**config.mk**
```make
export PLATFORM = ihp-sg13g2
export DESIGN_NAME = stack_mc_ctrl_p
export DESIGN_NICKNAME = d
export VERILOG_FILES = /design/src/rtl/stack_ctrl_pkg.sv /design/src/rtl/stack_depth_tracker.sv /design/src/rtl/stack_mc_ctrl_p.sv
export SDC_FILE = /design/constraint.sdc
export NUM_CORES = 1
export LEC_CHECK = 0
export BUFFER_PORTS_ARGS = -buffer_cell sg13g2_buf_2
export CORE_MARGIN = 20
export CORE_UTILIZATION = 56
export DETAILED_ROUTE_END_ITERATION = 7
export PLACE_DENSITY = 0.81
export SYNTH_ARGS = -nofsm -noshare
export SYNTH_HDL_FRONTEND = slang
export SYNTH_SLANG_ARGS = --single-unit
export TNS_END_PERCENT = 100
```
**constraint.sdc**
```tcl
create_clock -name clk -period 1.3 [get_ports clk]
set_input_delay 0.13 -clock clk [delete_from_list [all_inputs] [get_ports clk]]
set_output_delay 0.13 -clock clk [all_outputs]
set_load 0.01 [all_outputs]
```
**src/rtl/stack_ctrl_pkg.sv**
```systemverilog
// ----------------------------------------------------------------------------
// stack_ctrl_pkg : opcodes, FSM states, ALU and fault codes for the stack
//                  machine multicycle controller.
// Revision: 1.0 - initial release
// ----------------------------------------------------------------------------
`default_nettype none

package stack_ctrl_pkg;

  localparam logic [3:0] c_OP_ADD  = 4'd0;
  localparam logic [3:0] c_OP_SUB  = 4'd1;
  localparam logic [3:0] c_OP_AND  = 4'd2;
  localparam logic [3:0] c_OP_NOT  = 4'd3;
  localparam logic [3:0] c_OP_PUSH = 4'd4;
  localparam logic [3:0] c_OP_POP  = 4'd5;
  localparam logic [3:0] c_OP_JZ   = 4'd6;
  localparam logic [3:0] c_OP_JMP  = 4'd7;
  localparam logic [3:0] c_OP_NOP  = 4'd8;
  localparam logic [3:0] c_OP_HALT = 4'd9;
  localparam int         c_OP_COUNT = 10;

  typedef enum logic [3:0] {
    FETCH, DECODE, JMP, JZ, PUSH_RD, PUSH_WR, POP_A, LDA,
    POP_WR, POP_B, LDB, ALU, NOT_ALU, PUSH_RES, HALT, FAULT
  } state_t;

  localparam logic [1:0] c_ALU_ADD = 2'b00;
  localparam logic [1:0] c_ALU_SUB = 2'b01;
  localparam logic [1:0] c_ALU_AND = 2'b10;
  localparam logic [1:0] c_ALU_NOT = 2'b11;

  localparam logic [2:0] c_FC_NONE      = 3'b000;
  localparam logic [2:0] c_FC_UNDERFLOW = 3'b001;
  localparam logic [2:0] c_FC_OVERFLOW  = 3'b010;
  localparam logic [2:0] c_FC_ILLEGAL   = 3'b011;
  localparam logic [2:0] c_FC_TIMEOUT   = 3'b100;

  typedef struct packed {
    logic       ldA;
    logic       ldB;
    logic       push;
    logic       pop;
    logic       tos;
    logic       IRWrite;
    logic       memWrite;
    logic       memRead;
    logic       pcWriteCond;
    logic       pcWrite;
    logic       pcSrc;
    logic       IorD;
    logic       srcA;
    logic       srcB;
    logic       MtoS;
    logic [1:0] ALUop;
  } ctl_t;

  function automatic logic is_mem_state(state_t s);
    return (s == FETCH) || (s == PUSH_RD) || (s == POP_WR);
  endfunction

endpackage

`default_nettype wire

```
**src/rtl/stack_depth_tracker.sv**
```systemverilog
// ----------------------------------------------------------------------------
// stack_depth_tracker : stack occupancy counter with operand-check flags.
// Revision: 1.0 - initial release
// ----------------------------------------------------------------------------
`default_nettype none

module stack_depth_tracker
  import stack_ctrl_pkg::*;
#(
  parameter int  DEPTH = 16,
  localparam int DW    = $clog2(DEPTH + 1)
) (
  input  logic          clk,
  input  logic          rst,
  input  logic          inc,
  input  logic          dec,
  output logic [DW-1:0] depth,
  output logic          has1,
  output logic          has2,
  output logic          full
);

  logic [DW-1:0] r_depth;

  always_ff @(posedge clk or negedge rst) begin
    if (!rst) begin
      r_depth <= '0;
    end else if (inc && !dec) begin
      r_depth <= r_depth + DW'(1);
    end else if (dec && !inc) begin
      r_depth <= r_depth - DW'(1);
    end
  end

  assign depth = r_depth;
  assign has1  = (r_depth != '0);
  assign has2  = (r_depth > DW'(1));
  assign full  = (r_depth == DW'(DEPTH));

endmodule

`default_nettype wire

```
**src/rtl/stack_mc_ctrl_p.sv**
```systemverilog
// ----------------------------------------------------------------------------
// stack_mc_ctrl_p : multicycle fetch/decode/execute controller for the stack
//                   datapath with memory handshake, occupancy and fault tracking.
// Revision: 1.0 - initial release
// ----------------------------------------------------------------------------
`default_nettype none

module stack_mc_ctrl_p
  import stack_ctrl_pkg::*;
#(
  parameter int  OP_W        = 4,
  parameter int  DEPTH       = 16,
  parameter int  MEM_TIMEOUT = 15,
  localparam int DW          = $clog2(DEPTH + 1)
) (
  input  logic            clk,
  input  logic            rst,
  input  logic [OP_W-1:0] op,
  input  logic            mem_ready,
  output logic            ldA,
  output logic            ldB,
  output logic            push,
  output logic            pop,
  output logic            tos,
  output logic            IRWrite,
  output logic            memWrite,
  output logic            memRead,
  output logic            pcWriteCond,
  output logic            pcWrite,
  output logic            pcSrc,
  output logic            IorD,
  output logic            srcA,
  output logic            srcB,
  output logic            MtoS,
  output logic [1:0]      ALUop,
  output logic [DW-1:0]   depth,
  output logic            fault,
  output logic [2:0]      fault_code,
  output logic            halted
);

  localparam int WW = $clog2(MEM_TIMEOUT + 1);

  state_t        r_state;
  state_t        w_next;
  logic [WW-1:0] r_wait;
  logic [2:0]    r_code;
  logic [2:0]    w_code;
  ctl_t          w_ctl;
  ctl_t          w_out;
  logic          w_has1;
  logic          w_has2;
  logic          w_full;
  logic          w_illegal;
  logic          w_timeout;
  logic [3:0]    w_op;

  assign w_op      = op[3:0];
  assign w_illegal = (op >= OP_W'(c_OP_COUNT));
  // The counter sits at MEM_TIMEOUT for one cycle; mem_ready in that cycle still completes.
  assign w_timeout = (r_wait == WW'(MEM_TIMEOUT));

  stack_depth_tracker #(
    .DEPTH (DEPTH)
  ) u_depth (
    .clk   (clk),
    .rst   (rst),
    .inc   (w_ctl.push),
    .dec   (w_ctl.pop),
    .depth (depth),
    .has1  (w_has1),
    .has2  (w_has2),
    .full  (w_full)
  );

  always_ff @(posedge clk or negedge rst) begin
    if (!rst) begin
      r_state <= FETCH;
      r_code  <= c_FC_NONE;
      r_wait  <= '0;
    end else begin
      r_state <= w_next;
      r_code  <= w_code;
      if (w_next != r_state) begin
        r_wait <= '0;
      end else if (is_mem_state(r_state) && !mem_ready) begin
        r_wait <= r_wait + WW'(1);
      end
    end
  end

  always_comb begin
    w_next = r_state;
    w_code = r_code;
    case (r_state)
      FETCH, PUSH_RD, POP_WR: begin
        if (mem_ready) begin
          w_next = (r_state == FETCH) ? DECODE : (r_state == PUSH_RD) ? PUSH_WR : FETCH;
        end else if (w_timeout) begin
          w_next = FAULT;
          w_code = c_FC_TIMEOUT;
        end
      end
      DECODE: begin
        if (w_illegal) begin
          w_next = FAULT;
          w_code = c_FC_ILLEGAL;
        end else begin
          case (w_op)
            c_OP_ADD, c_OP_SUB, c_OP_AND: begin
              w_next = w_has2 ? POP_A : FAULT;
              w_code = w_has2 ? r_code : c_FC_UNDERFLOW;
            end
            c_OP_NOT, c_OP_POP: begin
              w_next = w_has1 ? POP_A : FAULT;
              w_code = w_has1 ? r_code : c_FC_UNDERFLOW;
            end
            c_OP_JZ: begin
              w_next = w_has1 ? JZ : FAULT;
              w_code = w_has1 ? r_code : c_FC_UNDERFLOW;
            end
            c_OP_PUSH: begin
              w_next = w_full ? FAULT : PUSH_RD;
              w_code = w_full ? c_FC_OVERFLOW : r_code;
            end
            c_OP_JMP:  w_next = JMP;
            c_OP_NOP:  w_next = FETCH;
            c_OP_HALT: w_next = HALT;
            default: begin
              w_next = FAULT;
              w_code = c_FC_ILLEGAL;
            end
          endcase
        end
      end
      JMP, JZ, PUSH_WR, PUSH_RES: w_next = FETCH;
      POP_A:    w_next = LDA;
      LDA:      w_next = (w_op == c_OP_POP) ? POP_WR : (w_op == c_OP_NOT) ? NOT_ALU : POP_B;
      POP_B:    w_next = LDB;
      LDB:      w_next = ALU;
      ALU, NOT_ALU: w_next = PUSH_RES;
      HALT, FAULT:  w_next = r_state;
      default:  w_next = FAULT;
    endcase
  end

  always_comb begin
    w_ctl = '0;
    case (r_state)
      FETCH: begin
        w_ctl.memRead = 1'b1;
        w_ctl.srcA    = 1'b1;
        w_ctl.srcB    = 1'b1;
        w_ctl.ALUop   = c_ALU_ADD;
        w_ctl.IRWrite = mem_ready;
        w_ctl.pcWrite = mem_ready;
      end
      DECODE:   w_ctl.tos = 1'b1;
      JMP: begin
        w_ctl.pcWrite = 1'b1;
        w_ctl.pcSrc   = 1'b1;
      end
      JZ: begin
        w_ctl.pcWriteCond = 1'b1;
        w_ctl.pcSrc       = 1'b1;
      end
      PUSH_RD: begin
        w_ctl.memRead = 1'b1;
        w_ctl.IorD    = 1'b1;
      end
      PUSH_WR: begin
        w_ctl.push = 1'b1;
        w_ctl.MtoS = 1'b1;
      end
      POP_A, POP_B: w_ctl.pop = 1'b1;
      LDA:      w_ctl.ldA = 1'b1;
      POP_WR: begin
        w_ctl.memWrite = 1'b1;
        w_ctl.IorD     = 1'b1;
      end
      LDB:      w_ctl.ldB = 1'b1;
      ALU:      w_ctl.ALUop = op[1:0];
      NOT_ALU:  w_ctl.ALUop = c_ALU_NOT;
      PUSH_RES: w_ctl.push = 1'b1;
      default:  w_ctl = '0;
    endcase
  end

  // FETCH outputs depend on mem_ready, so gate everything while reset is held.
  assign w_out = rst ? w_ctl : '0;

  assign ldA         = w_out.ldA;
  assign ldB         = w_out.ldB;
  assign push        = w_out.push;
  assign pop         = w_out.pop;
  assign tos         = w_out.tos;
  assign IRWrite     = w_out.IRWrite;
  assign memWrite    = w_out.memWrite;
  assign memRead     = w_out.memRead;
  assign pcWriteCond = w_out.pcWriteCond;
  assign pcWrite     = w_out.pcWrite;
  assign pcSrc       = w_out.pcSrc;
  assign IorD        = w_out.IorD;
  assign srcA        = w_out.srcA;
  assign srcB        = w_out.srcB;
  assign MtoS        = w_out.MtoS;
  assign ALUop       = w_out.ALUop;

  assign fault       = (r_state == FAULT);
  assign fault_code  = r_code;
  assign halted      = (r_state == HALT);

endmodule

`default_nettype wire

```
# After elaboration in Yosys (flattened, before gate mapping)
# Cells that the tools add are included.
dict set report word_totals {
  mem_bits_rw 0
  ff_bits 16
  mem_bits_ro 0
  out_inout_bits 27
  input_bits 7
  n_memories 0
  latchBits 0
  elab_cells 111
}
dict set report classes {
  muxes 41
  n_mul 0
  reduce_logical 28
  n_eq_ne 33
  n_shift 0
  bitwise 0
  magnitude_cmp 2
  addsub 3
  div_mod_pow 0
}
# op count
set ops {}
lappend ops {{$eq A4 B4 Y1 const B} 11}
lappend ops {{$mux W4} 9}
lappend ops {{$pmux W4 S9} 1}
lappend ops {{$eq A4 B3 Y1 const B} 8}
lappend ops {{$mux W3} 10}
lappend ops {{$pmux W4 S7} 1}
lappend ops {{$mux W17} 1}
lappend ops {{$eq A4 B2 Y1 const B} 4}
lappend ops {{$reduce_or A2 Y1} 8}
lappend ops {{$mux W1} 12}
lappend ops {{$ne A4 B4 Y1 const B} 3}
lappend ops {{$pmux W3 S4} 1}
lappend ops {{$reduce_or A3 Y1} 4}
lappend ops {{$mux W5} 2}
lappend ops {{$eq A4 B1 Y1 const B} 2}
lappend ops {{$logic_not A4 Y1} 2}
lappend ops {{$reduce_and A7 Y1} 1}
lappend ops {{$pmux W3 S2} 1}
lappend ops {{$reduce_bool A2 Y1} 3}
lappend ops {{$add A5 B1 Y5 const B} 1}
lappend ops {{$eq A5 B5 Y1 const B} 1}
lappend ops {{$gt A5 B1 Y1 const B} 1}
lappend ops {{$reduce_bool A5 Y1} 1}
lappend ops {{$sub A5 B1 Y5 const B} 1}
lappend ops {{other kinds (12)} 18}

# Logic depth before layout (Yosys ltp)
# Gate-level depths: netlist of run 1.
dict set report logic_depth {
  depth_word 7
  depth_mapped 7
  ltp_nobuf 6
}

# By module
# Synthesis of run 1 repeated with hierarchy kept, for this count alone.
dict set report hier_totals {
  hier_cells 198
  hier_area_um2 2587.2
}
# mod instances seq_area_each_um2 area_each_um2 cells_per_inst
set by_module_without_submodules {}
lappend by_module_without_submodules {stack_mc_ctrl_p 1 538.9 2095.5 172}
lappend by_module_without_submodules {stack_depth_tracker 1 244.9 491.7 26}

# Worst setup path before layout of run 1
# OpenSTA, ideal clock, no wires.
dict set report synth_timing {
  path_kind {reg2reg}
  start {register u_depth.r_depth[1] (netlist: u_depth.depth[1])}
  end {register r_wait[0]}
  synth_period_minus_slack_ns 1.182
  path_buffers 0
  setup_time_ns 0.122
  arrival_ns 1.060
  path_stages_with_launch 7
  path_slack_ns 0.118
  required_ns 1.178
  path_cell_list {dfrbpq_1 nor4_2 and4_1 a221oi_1 a221oi_1 a221oi_1 mux2_1}
}
dict set report synth_via {
  elab_chain_len 7
  elab_cells_between_ends 13
  cone_classes {order compare (1); eq/ne (2); mux (8); reduce/logical (2)}
}
# element line
set synth_rtl {}
lappend synth_rtl {{from (decl)} stack_depth_tracker.sv:23} ;# logic [DW-1:0] r_depth;
lappend synth_rtl {{from (signal assigned)} stack_depth_tracker.sv:29} ;# r_depth <= r_depth + DW'(1);
lappend synth_rtl {{from (signal assigned)} stack_depth_tracker.sv:31} ;# r_depth <= r_depth - DW'(1);
lappend synth_rtl {{$gt A5 B1 Y1, or another cell as far along} stack_depth_tracker.sv:37} ;# assign has2 = (r_depth > DW'(1));
lappend synth_rtl {{$mux W4, on equally long branches} --}
lappend synth_rtl {{$pmux W4 S7 *} stack_mc_ctrl_p.sv:109} ;# case (w_op)
lappend synth_rtl {{$mux W4 *} stack_mc_ctrl_p.sv:105} ;# if (w_illegal) begin
lappend synth_rtl {{$pmux W4 S9 *} stack_mc_ctrl_p.sv:95} ;# case (r_state)
lappend synth_rtl {{$ne A4 B4 Y1 *} stack_mc_ctrl_p.sv:84} ;# if (w_next != r_state) begin
lappend synth_rtl {{$mux W4 or $reduce_bool A2 Y1 (tied branches)} --}
lappend synth_rtl {{to (signal assigned)} stack_mc_ctrl_p.sv:87} ;# r_wait <= r_wait + WW'(1);
lappend synth_rtl {{to (decl)} stack_mc_ctrl_p.sv:46} ;# logic [WW-1:0] r_wait;
# Mark *: on every way between the ends. The rest lies on a longest branch, timed or not.
# A chain may end at the register's enable or synchronous reset.

# Worst setup path after layout of run 1
dict set report layout_timing {
  start {register r_state[2]}
  end {output pop}
}
dict set report layout_via {
  elab_chain_len 4
  elab_cells_between_ends 5
  cone_classes {eq/ne (2); mux (2); reduce/logical (1)}
}
# element line
set layout_rtl {}
lappend layout_rtl {{from (decl)} stack_mc_ctrl_p.sv:44} ;# state_t r_state;
lappend layout_rtl {{from (signal assigned)} stack_mc_ctrl_p.sv:82} ;# r_state <= w_next;
lappend layout_rtl {{$eq A4 B3 Y1 or $eq A4 B4 Y1 (tied branches)} stack_mc_ctrl_p.sv:149} ;# case (r_state)
lappend layout_rtl {{$reduce_or A2 Y1 *} stack_mc_ctrl_p.sv:149}
lappend layout_rtl {{$mux W1 *} stack_mc_ctrl_p.sv:149}
lappend layout_rtl {{$mux W17 *} stack_mc_ctrl_p.sv:190} ;# assign w_out = rst ? w_ctl : '0;
lappend layout_rtl {{to (decl)} stack_mc_ctrl_p.sv:23} ;# output logic pop,
# Marked as above.

==> out/metrics.yaml, run 1 <==
skew_ns: 0.01401
cp-end-kind: "output pin"
io-pin-count: 34
status: "finished clean"
synth_area_leader_cell: "dfrbpq_1"
drt_iter0_markers: 187
p_total_w: 0.002768
antenna_left: 0
grt_pass1_wl_um: 10450
ys_seq_elements: 16
wl_metal3_um: 2675
hold_viol: 0
start_util_pct: 60.44
reg2reg_depth: 6
routed_wl_um: 6672
regArea_um2: 798.3
diodes: 0
htreeDepth: 2
setup.worst_path.start: "r_state[2]"
grt_antenna_before_repair: 0
track_usage_pct: 7.622
drc: 0
grt_max_degree: 9
synthCells: 206
dr.pass1.iters: 4
drive_gt1_share_pct: 27.57
die_w_um: 108.8
ys_seq_area_share_pct: 29.61
clock_latency_ns: 0.19
syn_area_um2: 2647
yosys_warnings: 1
synth_nets: 213
pwr_density_cell_nw_per_um2: 842.5
synth_xor_area_share_pct: 5.483
fmax_mhz: 804.2
required_ns: 1.17
rsz0062_at_grt: "yes"
dr_wl_metal4_um: 623
synth-simple-area-share_pct: 38.45
die_h_um: 108.8
synth_cell_types: 33
synth_mux_area_share_pct: 2.742
syn_to_final_growth_pct: 24.13
drv_cap: 0
hp-class: "in2async"
mostFrequentLayoutCell: "buf_2"
reg2reg_from: "u_depth.depth[0]"
grt_pass1_vias: 1689
slew_violations: 0
vias_per_cell: 6.640
core_um2: 4380
synth_comb_area_leader: "simple AND/OR/NAND/NOR gates"
synthTopCellsByArea: "dfrbpq_1, nor2_1, a21oi_1"
taps: 0
multi_input_area_um2: 1756
synth_top_area_share_pct: 29.61
postCtsHoldBufs: 0
clkSlewWorstSetupHoldPaths_ns: 0.07
numCtsBuffers: 5
post_dp_cell_area_um2: 3032
setup_viol: 0
nets: 281
crit_type: "reg2out"
io_buffers: 33
drv_fanout: 0
irDropWorstVdd_uv: 7398
final_area_um2: 3286
die_area_um2: 11830
place_congestion: 0.5493
synth_compound_area_share_pct: 16.58
path_max_fanout: 7
relSlewSlack_pct: 90.92
n_fill_cell: 218
cp_data_arrival_time_ns: 1.11
num_rows: 17
worstReg2RegEnd: "r_wait[1]"
vias: 1806
wl_metal2_um: 3342
wire_per_inst_um: 24.53
tritoncts: "built"
layout_common_cells: "buf_2, buf_1, nor2_1"
root_buffer: "buf_2"
p_leak_nw: 84.17
overflow: 0
fin_crit_ns: 1.244
reg2reg_slack_ns: 0.07
tightest_slew_ns: 0.2278
clockBufferDepth: 2
postSynthAreaPerCell_um2: 12.85
cp-start-kind: "flip-flop"
dp_hpwl_um: 5065
fin_crit_sh_pct: 95.66
clkSinkCount: 16
-- layer usage --
| layer | track usage [%] | vias up | share of wire [%] |
|---|---|---|---|
| Metal3 | 11.14 | 116 | 40 |
| Metal5 | 0 | - | 0.46 |
| Metal2 | 20.43 | 825 | 50 |
| Metal1 | - | 857 | - |
| Metal4 | 0.1609 | 8 | 9.3 |
-- registers in the layout, indices dropped and copies added (netlist names) --
signal,count
u_depth.depth,5
r_state,4
r_wait,4
fault_code,3
-- cells in the mapped netlist --
| cell type | count |
|---|---|
| nor3_1 | 15 |
| or3_1 | 1 |
| o21ai_1 | 12 |
| and3_1 | 3 |
| nor2_1 | 25 |
| a21oi_1 | 17 |
| inv_1 | 7 |
| a221oi_1 | 8 |
| nand3_1 | 3 |
| buf_2 | 2 |
| buf_4 | 4 |
| nand3b_1 | 2 |
| a21o_1 | 3 |
| nor2b_1 | 9 |
| buf_8 | 1 |
| buf_1 | 6 |
| nor4_2 | 1 |
| nand4_1 | 3 |
| xnor2_1 | 6 |
| or2_1 | 1 |
| and2_1 | 12 |
| nand2b_1 | 8 |
| or4_2 | 1 |
| nor4_1 | 3 |
| dfrbpq_1 | 16 |
| or3_2 | 1 |
| inv_2 | 1 |
| mux2_1 | 4 |
| xor2_1 | 4 |
| nand2_1 | 21 |
| a22oi_1 | 2 |
| and4_1 | 3 |
| nand2_2 | 1 |
-- where the power goes --
| group | switching, W | total [W] | internal (W) |
|---|---|---|---|
| Combinational | 0.000827 | 0.00150 | 0.000669 |
| Clock | 0.000121 | 0.000197 | 0.0000765 |
| Sequential | 0.000137 | 0.00107 | 0.000937 |
-- through the flow --
stage,worst slack [ns],hold WS [ns],utilization (%),std cells,setup TNS (ns)
2_1_floorplan,0.1179,0.2270,-,206,0
3_3_place_gp,0.05338,0.3033,69.22,257,0
3_5_place_dp,0.02951,0.3178,69.22,257,0
4_1_cts,0.001258,0.1681,71.04,262,0
5_1_grt,-0.05632,0.1699,75.02,272,-0.1190
6_report,0.05647,0.1727,75.02,272,0
-- area by class of cell --
| type | instances | share of cell area [%] |
|---|---|---|
| Sequential cell | 16 | 24.30 |
| Multi-Input combinational cell | 169 | 53.45 |
| Clock buffer | 5 | 1.380 |
| Inverter | 8 | 1.380 |
| Timing Repair Buffer | 74 | 19.49 |
-- worst max-delay path by stage --
stage	slack, ns	cells past startpoint	to
finish	0.06	7	pop
global route	-0.06	6	r_wait[0]
CTS	0.001	7	ALUop[0]
detailed placement	0.03	7	fault_code[0]
global placement	0.05	7	fault_code[1]
floorplan	0.12	6	r_wait[0]
-- what timing repair did --
item                       CTS  global route
gates cloned                 0             0
pin swaps                    0             7
setup buffers                0            10
resized for setup            8            24
setup endpoints to repair    6            16
-- critical path, cell delays in order, from the launching register on --
cell and delay (ns):
dfrbpq_1 0.22, buf_4 0.13, buf_8 0.08, nand2_1 0.10, nor3_2 0.11, a21o_2 0.11
and2_1 0.09, buf_2 0.09
-- cells by family (layout without fill, tap and decap cells) --
logic type                count (synthesis)  after routing
AOI/OAI and AO/OA                        42             42
xor gates and xnor gates                 10             10
buffers and inverters                    21             87
DFF                                      16             16
muxes                                     4              4
and+or+nand+nor                         113            113
Note: power is estimated with default switching activity, not from simulation.
==> inputs of run 2 (changes only) <==
- BUFFER_PORTS_ARGS: -buffer_cell sg13g2_buf_2 -> not set
- CORE_UTILIZATION: 56 -> 59
- DONT_BUFFER_PORTS: not set -> 1
- PLACE_DENSITY: 0.81 -> 0.76
==> out/metrics.yaml, run 2 (same netlist as run 1, synthesis figures left out) <==
fin_crit_sh_pct: 95.13
vias: 1599
n_fill_cell: 237
drive_gt1_share_pct: 17.03
fin_ws_ns: 0.06327
start_util_pct: 61.74
p_leak_nw: 98.22
crit_type: "reg2out"
io-pin-count: 34
drv_cap: 0
cp-end-kind: "output pin"
wire_per_inst_um: 27.38
drt_iter0_markers: 217
cp_data_arrival_time_ns: 1.11
htreeDepth: 2
overflow: 0
largest_reg_flops: 5
pwr_density_cell_nw_per_um2: 881.4
place_congestion: 0.4770
clkSinkCount: 16
grt_max_degree: 25
cp-start-kind: "flip-flop"
drv_fanout: 0
track_usage_pct: 7.796
clock_latency_ns: 0.18
clkSlewWorstSetupHoldPaths_ns: 0.05
skew_ns: 0.007672
status: "finished clean"
hp-class: "in2async"
path_max_fanout: 7
die_h_um: 107.0
fmax_mhz: 808.6
die_w_um: 107.0
required_ns: 1.17
fin_util_pct: 67.46
tightest_slew_ns: 0.2416
numCtsBuffers: 5
grt_pass1_wl_um: 9583
diodes: 0
tritoncts: "built"
core_um2: 4287
io_buffers: 0
antenna_left: 0
relSlewSlack_pct: 90.36
taps: 0
p_total_w: 0.002549
fin_crit_ns: 1.237
final_cells: 229
die_area_um2: 11450
setup_viol: 0
slew_violations: 0
drc: 0
irDropWorstVdd_uv: 6682
hold_viol: 0
dp_cells: 217
syn_to_final_growth_pct: 9.253
layout_common_cells: "nor2_1, buf_1, nand2_1"
dp_hpwl_um: 4715
dp_slack_ns: -0.03957
routed_wl_um: 6269
dr.pass1.iters: 4
num_rows: 17
grt_pass1_vias: 1497
root_buffer: "buf_2"
vias_per_cell: 6.983
clockBufferDepth: 2
grt_antenna_before_repair: 0
nets: 238
## run 2: changes by cell type in the layout (fill, tap and decap cells not counted)
| cell | previous run | this run |
|---|---|---|
| and3_1 | 3 | 2 |
| buf_1 | 31 | 23 |
| and3_2 | 0 | 1 |
| a21oi_2 | 0 | 2 |
| dfrbpq_2 | 8 | 4 |
| nor4_2 | 4 | 3 |
| dfrbpq_1 | 8 | 12 |
| nor2b_1 | 7 | 6 |
| buf_8 | 1 | 0 |
| a21oi_1 | 17 | 15 |
| nor4_1 | 0 | 1 |
| buf_2 | 45 | 11 |
| nor2b_2 | 2 | 3 |
## run 2: routing by layer
metal	GRT usage, %	wire, um
Metal2	21.40	3177
Metal4	0.3501	531
Metal3	10.88	2560
Metal5	0	0
## run 2: per-stage QoR
step	area [um2]	hold WS, ns	TNS [ns]
3_3_place_gp	2682	0.2357	0
6_report	2892	0.04292	0
2_1_floorplan	2647	0.2270	0
5_1_grt	2892	0.01888	-0.1896
4_1_cts	2754	0.04032	0
3_5_place_dp	2682	0.2361	-0.1381
## run 2: layout make-up
class / instances / area, um2 / area share (%)
multi-input cells: 169 / 1760 / 60.85
flip-flops and latches: 16 / 791.1 / 27.35
repair buffers: 31 / 250.4 / 8.657
clock buffers: 5 / 45.36 / 1.568
inverters: 8 / 45.36 / 1.568
## run 2: path summary, 6_finish.rpt
kind	slack (ns)	depth (start not counted)	from	endpoint
hold reg to reg	0.35	2	r_wait[3]	r_wait[3]
hold / removal	0.04	0	rst	r_state[0]
max in group asynchronous	1.23	0	rst	r_wait[2]
setup / recovery	0.06	6	r_state[2]	pop
setup reg to reg	0.07	8	r_state[2]	u_depth.depth[4]
min in group clk	0.18	3	op[2]	r_state[0]
## run 2: what timing repair did
item                       4_1_cts  5_1_grt
pin swaps                        1        7
gates resized for setup          6       22
hold buffers                     0        0
setup endpoints to repair        7       16
setup buffers                    1        6
## run 2: power by group
part,internal [W],switching (W)
registers,0.000927,0.000127
logic,0.000553,0.000761
clock network,0.0000759,0.000104
## run 2: worst max-delay path, cell delays in order, from the launching register on
cell and delay (ns):
dfrbpq_1 0.21, buf_4 0.13, buf_2 0.12, nand2_1 0.12, nor3_2 0.10, a21o_2 0.11, and2_1 0.12
==> inputs of run 3 (changes only) <==
- GPL_TIMING_DRIVEN: not set -> 0
==> out/metrics.yaml, run 3 (same netlist as run 1, synthesis figures left out) <==
fin_ws_ns: -0.03049
post_dp_cell_area_um2: 2734
p_total_w: 0.002740
dr.pass1.iters: 4
reg2reg_depth: 7
grt_max_degree: 25
fin_crit_ns: 1.330
cp-end-kind: "flip-flop"
grt_pass1_vias: 1520
wl_metal2_um: 3277
rsz0062_at_grt: "yes"
dp_hpwl_um: 4849
hp-class: "in2async"
drt_iter0_markers: 251
overflow: 0
nets: 258
syn_to_final_growth_pct: 17.89
root_buffer: "buf_2"
htreeDepth: 2
final.setup.tns_ns: -0.09231
dr_wl_metal4_um: 757
grt_antenna_before_repair: 0
largest_reg_flops: 5
irDropWorstVdd_uv: 7708
drv_fanout: 0
required_ns: 1.38
track_usage_pct: 7.974
io_buffers: 0
die_h_um: 107.0
status: "complete, but fails checks"
taps: 0
worstReg2RegEnd: "r_wait[0]"
clock_latency_ns: 0.19
diodes: 0
clkSinkCount: 16
seqPwrFrac_pct: 40.8
wl_metal3_um: 2709
p_int_w: 0.001681
mostFrequentLayoutCell: "buf_1"
dp_cells: 218
pwr_density_cell_nw_per_um2: 878.1
fin_crit_sh_pct: 102.3
clockBufferDepth: 2
violations: "negative setup slack"
start_util_pct: 61.74
setup_viol: 4
drc: 0
numCtsBuffers: 5
skew_ns: 0.007154
die_area_um2: 11450
tightest_slew_ns: 0.2345
cp_data_arrival_time_ns: 1.41
reg2reg_from: "u_depth.depth[1]"
clkSlewWorstSetupHoldPaths_ns: 0.06
p_clk_share_pct: 6.8
layout_common_cells: "buf_1, nor2_1, nand2_1"
num_rows: 17
crit_type: "reg2reg"
swShare_pct: 38.67
slew_violations: 0
vias_per_cell: 6.924
power_switching_w: 0.001060
reg2reg_slack_ns: -0.03
wire_per_inst_um: 27.08
drv_cap: 0
fmax_mhz: 751.6
path_max_fanout: 8
p_comb_share_pct: 52.4
antenna_left: 0
cp-start-kind: "flip-flop"
tritoncts: "built"
core_um2: 4287
relSlewSlack_pct: 90.65
vias: 1724
die_w_um: 107.0
holdWs_ns: 0.04153
p_leak_nw: 92.38
n_fill_cell: 206
final_area_um2: 3121
place_congestion: 0.4767
postCtsHoldBufs: 0
final_cells: 249
drive_gt1_share_pct: 20.88
grt_pass1_wl_um: 9813
io-pin-count: 34
hold_viol: 0
routed_wl_um: 6744
==> run 3: worst max path at each step <==
stage | to | cells past startpoint | slack (ns) | start
finish | r_wait[0] | 7 | -0.03 | u_depth.depth[1]
CTS | r_wait[0] | 7 | 0.0005 | u_depth.depth[1]
global placement | r_wait[0] | 6 | -0.10 | u_depth.depth[1]
floorplan | r_wait[0] | 6 | 0.12 | u_depth.depth[1]
detailed placement | r_wait[3] | 9 | -0.19 | op[2]
global route | r_wait[0] | 7 | -0.10 | u_depth.depth[1]
==> run 3: area by class of cell <==
class / instances / area (um2) / area share (%)
buffer: 12 / 136.1 / 4.360
multi-input combinational: 169 / 1729 / 55.41
timing repair buffer: 39 / 368.3 / 11.80
sequential: 16 / 796.5 / 25.52
inverter: 8 / 45.36 / 1.453
clock buffer: 5 / 45.36 / 1.453
==> run 3: critical path: stages (launching register included) <==
cell	delay [ns]
dfrbpq_2	0.25
nor4_2	0.22
buf_1	0.14
a221oi_1	0.08
nand2b_1	0.13
or2_1	0.13
a221oi_1	0.15
mux2_1	0.13
==> run 3: what timing repair did <==
item                                    CTS  global route
endpoints found under the setup margin   24            17
resized for setup                        27            14
gates cloned                              0             0
setup buffers                            11            16
pin swaps                                 6            12
==> run 3: power by group through the flow <==
stage	sequential, W	clock (W)	combinational [W]
floorplan	0.00104	0	0.000860
global placement	0.00109	0	0.00104
detailed placement	0.00110	0	0.00112
CTS	0.00111	0.000184	0.00127
global route	0.00114	0.000203	0.00155
finish	0.00112	0.000185	0.00144
==> run 3: per-stage QoR <==
| stage | worst slack [ns] | util, % |
|---|---|---|
| global route | -0.1037 | 72.79 |
| CTS | 0.0005365 | 68.81 |
| global placement | -0.1009 | 61.74 |
| finish | -0.03049 | 72.79 |
| floorplan | 0.1179 | - |
| detailed placement | -0.1933 | 63.77 |
==> run 3: layer usage <==
layer / GRT usage, % / vias to the layer above / share of wire, %
Metal1: - / 813 / -
Metal2: 22.23 / 787 / 49
Metal3: 10.94 / 124 / 40
Metal4: 0.2626 / 0 / 11
Metal5: 0 / - / 0
